$ cat src/rtl/stack_arb_ctrl.sv
// stack_arb_ctrl: two-requester round-robin arbiter in front of a single-port
// stack RAM. Push/pop requests are granted combinationally in IDLE; a pop
// spends one POP_WAIT cycle waiting for the RAM read before rvalid fires.
module stack_arb_ctrl #(
   parameter int DEPTH = 16,
   parameter int AW    = 4
) (
   input  logic          clk,
   input  logic          rst_n,
   input  logic          req0,
   input  logic          req1,
   input  logic          op0,
   input  logic          op1,
   input  logic [31:0]   wdata0,
   input  logic [31:0]   wdata1,
   output logic          gnt0,
   output logic          gnt1,
   output logic          mem_we,
   output logic [AW-1:0] mem_addr,
   output logic [31:0]   mem_wdata,
   input  logic [31:0]   mem_rdata,
   output logic [31:0]   rdata,
   output logic          rvalid,
   output logic          rid,
   output logic          full,
   output logic          empty,
   output logic [AW:0]   count,
   output logic          err,
   output logic          err_id
);

   typedef enum logic {IDLE = 1'b0, POP_WAIT = 1'b1} state_t;

   state_t        r_state, w_state_nxt;
   logic [AW:0]   r_sp;
   logic          r_last;     // requester granted most recently
   logic          r_arm;      // set at the first edge after reset release
   logic          r_pop_id;
   logic [31:0]   r_rdata;
   logic          r_rvalid, r_rid, r_err, r_err_id;

   logic          w_full, w_empty, w_grant, w_gid, w_op;
   logic          w_we, w_popok, w_bad;
   logic [AW-1:0] w_addr;
   logic [31:0]   w_wdata;

   assign w_full  = (r_sp == (AW+1)'(DEPTH));
   assign w_empty = (r_sp == '0);

   // Arbitration, next state and RAM port; grants only in IDLE once armed
   always_comb begin
      w_state_nxt = r_state;
      w_grant     = 1'b0;
      w_gid       = 1'b0;
      w_op        = 1'b0;
      w_we        = 1'b0;
      w_popok     = 1'b0;
      w_bad       = 1'b0;
      w_addr      = r_sp[AW-1:0];
      w_wdata     = wdata0;
      case (r_state)
         IDLE: begin
            if (r_arm) begin
               w_grant = req0 | req1;
               w_gid   = (req0 && req1) ? ~r_last : req1;
               w_op    = w_gid ? op1 : op0;
               w_wdata = w_gid ? wdata1 : wdata0;
               if (w_grant) begin
                  if (w_op) begin
                     if (w_full) w_bad = 1'b1;
                     else        w_we  = 1'b1;
                  end else if (w_empty) begin
                     w_bad = 1'b1;
                  end else begin
                     w_popok     = 1'b1;
                     w_addr      = r_sp[AW-1:0] - AW'(1);
                     w_state_nxt = POP_WAIT;
                  end
               end
            end
         end
         POP_WAIT: w_state_nxt = IDLE;
         default:  w_state_nxt = IDLE;
      endcase
   end

   // FSM state register
   always_ff @(posedge clk or negedge rst_n) begin
      if (!rst_n) r_state <= IDLE;
      else        r_state <= w_state_nxt;
   end

   // Stack pointer, arbitration history and grant arming
   always_ff @(posedge clk or negedge rst_n) begin
      if (!rst_n) begin
         r_sp     <= '0;
         r_last   <= 1'b1;
         r_arm    <= 1'b0;
         r_pop_id <= 1'b0;
      end else begin
         r_arm <= 1'b1;
         if (w_we)         r_sp <= r_sp + (AW+1)'(1);
         else if (w_popok) r_sp <= r_sp - (AW+1)'(1);
         if (w_grant) r_last <= w_gid;
         if (w_popok) r_pop_id <= w_gid;
      end
   end

   // Pop result capture and error pulse
   always_ff @(posedge clk or negedge rst_n) begin
      if (!rst_n) begin
         r_rdata  <= '0;
         r_rvalid <= 1'b0;
         r_rid    <= 1'b0;
         r_err    <= 1'b0;
         r_err_id <= 1'b0;
      end else begin
         r_rvalid <= (r_state == POP_WAIT);
         if (r_state == POP_WAIT) begin
            r_rdata <= mem_rdata;
            r_rid   <= r_pop_id;
         end
         r_err <= w_bad;
         if (w_bad) r_err_id <= w_gid;
      end
   end

   assign gnt0      = w_grant & ~w_gid;
   assign gnt1      = w_grant &  w_gid;
   assign mem_we    = w_we;
   assign mem_addr  = w_addr;
   assign mem_wdata = w_wdata;
   assign rdata     = r_rdata;
   assign rvalid    = r_rvalid;
   assign rid       = r_rid;
   assign full      = w_full;
   assign empty     = w_empty;
   assign count     = r_sp;
   assign err       = r_err;
   assign err_id    = r_err_id;

endmodule
$ cat config.mk
export PLATFORM = asap7
export DESIGN_NAME = stack_arb_ctrl
export DESIGN_NICKNAME = d
export VERILOG_FILES = /design/src/rtl/stack_arb_ctrl.sv
export SDC_FILE = /design/constraint.sdc
export NUM_CORES = 1
export LEC_CHECK = 0
export ABC_AREA = 1
export BUFFER_PORTS_ARGS = -buffer_cell BUFx2_ASAP7_75t_R
export CAP_MARGIN = 40
export CELL_PAD_IN_SITES_DETAIL_PLACEMENT = 0
export CELL_PAD_IN_SITES_GLOBAL_PLACEMENT = 1
export CORE_ASPECT_RATIO = 1.25
export CORE_UTILIZATION = 33
export CORNER = WC
export CTS_BUF_LIST = BUFx8_ASAP7_75t_R BUFx16f_ASAP7_75t_R
export DETAILED_ROUTE_END_ITERATION = 16
export GPL_ROUTABILITY_DRIVEN = 0
export GPL_TIMING_DRIVEN = 0
export PLACE_DENSITY = 0.91
export SLEW_MARGIN = 20
export SYNTH_ARGS = -nofsm -noshare
export SYNTH_HDL_FRONTEND = slang
export SYNTH_SLANG_ARGS = --single-unit
$ cat constraint.sdc
# times in ps, capacitances in fF
create_clock -name clk -period 555 [get_ports clk]
set_input_delay 27.75 -clock clk [delete_from_list [all_inputs] [get_ports clk]]
set_output_delay 27.75 -clock clk [all_outputs]
set_load 2 [all_outputs]
== Word-level counts from Yosys, hierarchy flattened ==
Index checks and enable logic that the tools add are counted.

* Output and inout bits: 82
* Register bits after elaboration: 45

* Bitwise gates (word level): 6
* Muxes and demuxes: 33
* Reductions and logical operators: 3
* Eq/ne operators: 1
* Add/subtract/negate cells: 3

{| class="wikitable"
|+ Operator list
! operator !! number
|-
| $mux 32 || 3
|-
| $mux 1 || 22
|-
| $mux 4 || 5
|-
| $mux 5 || 2
|-
| $add 5x1->5 const B || 1
|-
| $eq 5x5->1 const B || 1
|-
| $logic_not 5->1 || 1
|-
| $sub 5x1->5 const B || 1
|-
| $sub 4x1->4 const B || 1
|-
| $not 1->1 || 3
|-
| $and 1x1->1 || 2
|-
| $pmux 1 s2 || 1
|-
| $reduce_bool 2->1 || 1
|-
| $logic_and 1x1->1 || 1
|-
| $or 1x1->1 || 1
|}

== Logic depth before layout (Yosys ltp) ==
Gate-level depths: netlist of run 1.

* Depth in word-level cells: 9
* Mapped depth: 11

== Worst setup path before layout of run 1 ==
No wires, ideal clock.

* Path type: reg-to-reg
* Start point: reg r_sp[0], in the netlist count[0]
* End point: reg r_sp[4], in the netlist count[4]
* Arrival: 461.5 ps
* Setup time: 36.9 ps
* Stages on the path, launching flop included: 10
* Path slack: 56.6 ps
* Path through: DFFASRHQNx1 -> NAND2x1 -> NOR2x1 -> AOI21x1 -> NAND2x2 -> FAx1 -> INVx1 -> OAI21x1 -> NOR3x1 -> NOR2x1

* Word-level cells in the longest chain between the ends: 7
* Elaborated cells between the ends (all ways): 17

{| class="wikitable"
|+ RTL lines
! what !! line !! source
|-
| start, declared || 35 || <nowiki>logic [AW:0] r_sp;</nowiki>
|-
| start signal, assigned || 102 || <nowiki>if (w_we) r_sp <= r_sp + (AW+1)'(1);</nowiki>
|-
| start signal, assigned || 103 || <nowiki>else if (w_popok) r_sp <= r_sp - (AW+1)'(1);</nowiki>
|-
| $eq 5x5->1 / $logic_not 5->1 (equally long branches) || 47, 48 ||
|-
| $mux 1, on equally long branches || 70, 72 ||
|-
| $mux 1 || 69 || <nowiki>if (w_op) begin</nowiki>
|-
| $mux 1 || 68 || <nowiki>if (w_grant) begin</nowiki>
|-
| $mux 1 || 63 || <nowiki>if (r_arm) begin</nowiki>
|-
| $mux 1 || 61 || <nowiki>case (r_state)</nowiki>
|-
| $mux 5 / $reduce_bool 2->1 (equally long branches) || - ||
|}

Parallel ways exist; a longest one is shown, timed or not. The select of a mux whose other input is x is not followed.
A chain may end at the register's enable or synchronous reset.

== Worst setup path after layout of run 1 ==
* Start point: reg r_sp[1], in the netlist count[1]
* End point: reg r_sp[4], in the netlist count[4]

Same word-level chain as after synthesis.

==> results.py, run 1 <==
metrics = {
    "outcome": {
        "status": "finished, final reports clean",
    },
    "global_routing": {
        "grt_overflow": 0,
        "grt_pass1_wl_microns": 1810,
        "grt_pass1_vias": 3911,
        "track_usage_pct": 8.11,
        "grt_max_degree": 46,
    },
    "floorplanning": {
        "num_rows": 45,
        "die_h_microns": 14.4,
        "pin_count": 184,
        "design.core.area_sq_um": 119,
        "die-area_sq_um": 171,
        "start_util_pct": 33.9,
        "die_x_microns": 11.9,
    },
    "timing": {
        "slew_headroom_pct": 32.4,
        "fmax_ghz": 1.88,
        "period_share_pct": 95.7,
        "finalHoldViolations": 0,
        "worstMarginPinSlew_ps": 216,
        "slew_violations": 0,
        "setup_tns_ps": 0,
        "post-route-min-period_ps": 531,
        "setup_violations": 0,
        "fin_skew_ps": 3.51,
    },
    "pwr": {
        "worst_ir_drop_vdd_v": 0.00209,
        "leakagePower_nw": 605,
        "p_per_area_nw_per_um2": 6330,
    },
    "layout": {
        "stdcell_count": 690,
        "drive_above_1_share_pct": 43.5,
        "nFillCells": 670,
        "n_antenna_cell": 0,
        "seqCellArea_sq_um": 17.1,
        "finish.net_count": 703,
        "multiInputGateArea_sq_um": 19.5,
        "synthToLayoutAreaGrowth_pct": 54.0,
    },
    "worst_setup_path": {
        "critical_path_required_ps": 597,
        "crit_type": "flop to flop",
        "critPathArrivalTime_ps": 573,
        "cp-start-kind": "flop",
        "path_max_fanout": 5,
        "cp-end-kind": "flop",
    },
    "drt": {
        "drt_iter0_markers": 78,
        "detailedRoute.firstPassIterationCount": 3,
        "finalWirelength_microns": 1140,
        "vias": 3893,
        "postRouteAntennaNets": 0,
        "drc": 0,
        "vias_per_cell": 5.64,
        "drt-wirelength-per-cell_microns": 1.65,
    },
    "placed_design": {
        "hpwl_microns": 927,
        "port-buffer-count": 183,
        "dp_cells": 645,
    },
    "clocking": {
        "htree_levels": 2,
        "cts.root.buffer_cell": "BUFx8",
        "cts.path.max_buffers": 2,
        "cts_tree": "done",
        "cts.sinks": 45,
        "numCtsBuffers": 5,
        "cts.reportedPaths.clkPinSlew_ps": 26,
        "clock_latency_ps": 68,
    },
    "synthesis": {
        "ys_seq_elements": 45,
        "ys_seq_area_share_pct": 42.1,
        "synth_area_per_cell_sq_um": 0.124,
        "synth-warning-count": 1,
        "synth_cell_types": 21,
        "netlist_instances": 327,
        "synthesis.area_sq_um": 40.5,
    },
    "worst_hold_path": {
        "min_path_type": "primary input to async pin",
    },
    "flow_run": {
        "maxCapViolCount": 0,
    },
}
-- area by class of cell --
cell class	instances	area share, %
Multi-Input combinational cell	204	31.3
Sequential cell	45	27.4
Timing Repair Buffer	221	25.9
Tap cell	90	4.21
Inverter	59	4.19
Tie cell	46	3.23
Buffer	18	2.13
Clock buffer	5	1.40
Clock inverter	2	0.304
-- timing repair --
item,in CTS,in global routing
hold buffers,33,0
setup buffers,0,5
resized for setup,0,1
endpoints found under the hold margin,54,0
endpoints found under the setup margin,0,3
-- logic make-up after synthesis --
kind of cell	Yosys count	share of synthesized area, %
simple gates	111	25.7
compound gates	89	20.6
buf+inv	77	9.73
other cells	1	0.108
xor+xnor	3	1.22
flops	45	42.1
fa+ha+maj	1	0.504
-- power breakdown --
group | total (mW) | leakage, nW | internal (mW) | switching, mW
sequential | 0.132 | 102 | 0.109 | 0.0227
clock | 0.0507 | 19.7 | 0.0257 | 0.0250
combinational | 0.212 | 483 | 0.101 | 0.110
total | 0.394 | 605 | 0.236 | 0.158
-- path summary, 6_finish.rpt --
kind	from	to	slack, ps	cells past startpoint
min in group clk	mem_rdata[15]	rdata[15]	12	3
worst min register to register	rid	rid	101	2
worst max-delay path	count[1]	count[4]	24	9
max in group asynchronous	rst_n	r_last	439	2
worst max register to register	count[1]	count[4]	24	9
worst min-delay path	rst_n	rvalid	12	2
-- state kept, by name, summed over array words and instances, names as in the netlist --
register and flops:
rid 1, count 5, r_arm 1, r_state 1
r_pop_id 1, rdata 32, r_last 1, err 1
err_id 1, rvalid 1
-- layout by cell type, fill, tap and decap left out --
master       instances
NAND2x2              4
AO22x1               1
AND2x2               3
INVx2                2
AND3x1              33
TIEHIx1             46
NAND3x1              1
NAND2x1             10
OAI21x1              6
BUFx8                5
DFFASRHQNx1         45
INVx5                1
FAx1                 1
AOI21x1             11
BUFx2              237
XOR2x1               1
INVx1               57
NOR3x1               3
INVx4                1
XOR2x2               2
AO21x1              71
BUFx3                2
NOR2x2               4
NOR2x1              53
-- per-layer routing --
metal | global-route usage, % | wire (microns) | share of wire, %
M2 | 15.1 | 352 | 31
M3 | 16.9 | 545 | 48
M4 | 2.29 | 99 | 8.7
M5 | 5.29 | 141 | 12
M6 | 0 | 0 | 0
M7 | 0 | 0 | 0
-- synthesized netlist by cell type --
library cell / number / share of area (%)
FAx1: 1 / 0.50
NAND2x1: 11 / 2.4
INVx1: 57 / 6.2
AND2x2: 3 / 0.65
NAND3x1: 1 / 0.40
AO21x1: 71 / 15
XOR2x1: 1 / 0.43
TIEHIx1: 1 / 0.11
AND3x1: 33 / 7.1
XOR2x2: 2 / 0.79
DFFASRHQNx1: 45 / 42
NOR2x2: 4 / 1.4
AO22x1: 1 / 0.32
INVx2: 2 / 0.29
BUFx3: 1 / 0.22
NAND2x2: 3 / 1.1
NOR2x1: 53 / 11
OAI21x1: 6 / 1.7
AOI21x1: 11 / 3.2
BUFx2: 17 / 3.1
NOR3x1: 3 / 1.2
-- worst max-delay path, stage by stage (launching register included) --
cell         delay [ps]
DFFASRHQNx1         122
NAND2x1              45
NOR2x1               41
AOI21x1              54
NAND2x2              32
FAx1                 72
INVx1                58
OAI21x1              35
NOR3x1               25
NOR2x1               19
-- per-stage QoR --
stage	total power, mW	hold WS, ps	area (sq um)	setup slack, ps	utilization (%)
2_1_floorplan	0.271	-15.1	42.4	56.6	-
4_1_cts	0.394	11.1	61.9	4.04	51.8
6_report	0.394	11.5	62.3	24.0	52.2
3_5_place_dp	0.340	62.9	58.4	8.98	48.9
3_3_place_gp	0.337	62.6	58.4	13.7	48.9
5_1_grt	0.411	10.2	62.3	-1.17	52.2
No activity file was read; power rests on OpenSTA's default activity.
==> run 2, diff against run 1 <==
--- a/config.mk
+++ b/config.mk
@@ -14,6 +14,7 @@
 export CORE_UTILIZATION = 33
 export CORNER = WC
 export CTS_BUF_LIST = BUFx8_ASAP7_75t_R BUFx16f_ASAP7_75t_R
+export CTS_CLUSTER_DIAMETER = 8
 export DETAILED_ROUTE_END_ITERATION = 16
 export GPL_ROUTABILITY_DRIVEN = 0
 export GPL_TIMING_DRIVEN = 0
==> constraint.sdc (replaced) <==
# times in ps, capacitances in fF
create_clock -name clk -period 555 [get_ports clk]
set_input_delay 83.25 -clock clk [delete_from_list [all_inputs] [get_ports clk]]
set_output_delay 83.25 -clock clk [all_outputs]
set_load 2 [all_outputs]
==> results.py, run 2 (synthesis results as in run 1) <==
metrics = {
    "outcome": {
        "status": "finished, final reports clean",
    },
    "drt": {
        "wl_m4_microns": 99,
        "drc": 0,
        "vias": 3760,
        "detailedRoute.firstPassIterationCount": 3,
        "postRouteAntennaNets": 0,
        "finalWirelength_microns": 1120,
        "drt-wirelength-per-cell_microns": 1.69,
        "m3_length_microns": 519,
        "drt_iter0_markers": 63,
        "drt-m2-wl_microns": 358,
        "vias_per_cell": 5.67,
    },
    "clocking": {
        "cts.root.buffer_cell": "BUFx8",
        "cts.reportedPaths.clkPinSlew_ps": 26,
        "cts.path.max_buffers": 2,
        "clock_latency_ps": 68,
        "numCtsBuffers": 5,
        "htree_levels": 2,
        "cts_tree": "done",
        "cts.sinks": 45,
    },
    "layout": {
        "n_antenna_cell": 0,
        "largest_register_ffs": 32,
        "final_area_sq_um": 60.4,
        "stdcell_count": 663,
        "synthToLayoutAreaGrowth_pct": 49.2,
        "drive_above_1_share_pct": 41.0,
        "final_common_cell": "BUFx2",
        "final_util_pct": 50.6,
        "mostFrequentLayoutCells": "BUFx2, AO21x1, INVx1",
        "finish.net_count": 676,
    },
    "timing": {
        "slew_headroom_pct": 34.1,
        "fin_skew_ps": 3.47,
        "slew_violations": 0,
        "period_share_pct": 95.7,
        "worstMarginPinSlew_ps": 211,
        "setup_tns_ps": 0,
        "hold_slack_ps": 41.1,
        "rsz0062_at_grt": "no",
        "post-route-min-period_ps": 531,
        "setup_violations": 0,
        "finalHoldViolations": 0,
        "final.setup.worst_slack_ps": 23.9,
        "fmax_ghz": 1.88,
    },
    "worst_hold_path": {
        "min_from": "mem_rdata[14]",
        "hold_depth": 2,
        "min_path_type": "primary input to flop",
    },
    "placed_design": {
        "pre_cts_slack_ps": 1.12,
        "placed_area_sq_um": 58.4,
        "hpwl_microns": 927,
        "port-buffer-count": 183,
        "dp_cells": 645,
    },
    "worst_setup_path": {
        "crit_type": "flop to output port",
        "cp-end-kind": "output port",
        "path_max_fanout": 10,
        "cp-start-kind": "flop",
        "reg2reg_from": "r_state",
        "reg2reg_depth": 10,
        "critical_path.startpoint": "r_state",
        "critPathArrivalTime_ps": 448,
        "critical_path_required_ps": 472,
    },
    "global_routing": {
        "grt_pass1_vias": 3742,
        "grt_overflow": 0,
        "track_usage_pct": 7.88,
        "grt_pass1_wl_microns": 1760,
        "grt_max_degree": 46,
    },
    "floorplanning": {
        "design.core.area_sq_um": 119,
        "num_rows": 45,
        "die_h_microns": 14.4,
        "start_util_pct": 33.9,
        "die_x_microns": 11.9,
        "die-area_sq_um": 171,
        "pin_count": 184,
    },
    "pwr": {
        "power.total_mw": 0.396,
        "worst_ir_drop_vdd_v": 0.00206,
        "p_per_area_nw_per_um2": 6560,
        "leakagePower_nw": 580,
    },
    "flow_run": {
        "maxCapViolCount": 0,
    },
}
-- run 2: cell count changes in the layout (fill, tap and decap cells not counted), sizes merged --
| cell | delta |
|---|---|
| BUF | -27 |
-- run 2: cell type report --
cell class | instances | area, sq um
fill | 667 | 59.0
multi-input combinational | 204 | 19.5
sequential | 45 | 17.1
timing repair buffer | 194 | 14.2
inverter | 59 | 2.62
tap | 90 | 2.62
tie | 46 | 2.01
buffer | 18 | 1.33
clock buffer | 5 | 0.875
clock inverter | 2 | 0.190
-- run 2: path summary, 6_finish.rpt --
| path | to | slack (ps) |
|---|---|---|
| setup / recovery | mem_wdata[20] | 24 |
| hold / removal | rdata[14] | 41 |
| setup reg to reg | count[2] | 35 |
| hold reg to reg | rid | 101 |
| max in group asynchronous | r_last | 408 |
| min in group asynchronous | rdata[31] | 47 |
-- run 2: layer usage --
| layer | global-route usage [%] | part of all wire, % |
|---|---|---|
| M7 | 0 | 0 |
| M6 | 0 | 0 |
| M5 | 5.33 | 13 |
| M4 | 2.32 | 8.8 |
| M3 | 15.9 | 46 |
| M2 | 15.0 | 32 |
-- run 2: critical path, stage by stage (launching register included) --
cell,delay [ps]
DFFASRHQNx1,116
NAND2x1,45
NOR2x1,43
INVx1,42
BUFx2,58
AO21x1,39
BUFx2,34
-- run 2: power breakdown --
part           switching, mW  internal, mW  total [mW]  leakage (nW)
clock network         0.0252        0.0257      0.0509          19.7
logic                  0.111         0.102       0.214           458
registers             0.0223         0.109       0.131           102
-- run 2: timing repair --
item,in CTS,in global routing
setup buffers,1,10
hold buffers,0,0
setup endpoints to repair,4,3
gates cloned,0,0
pin swaps,1,3
resized for setup,1,1
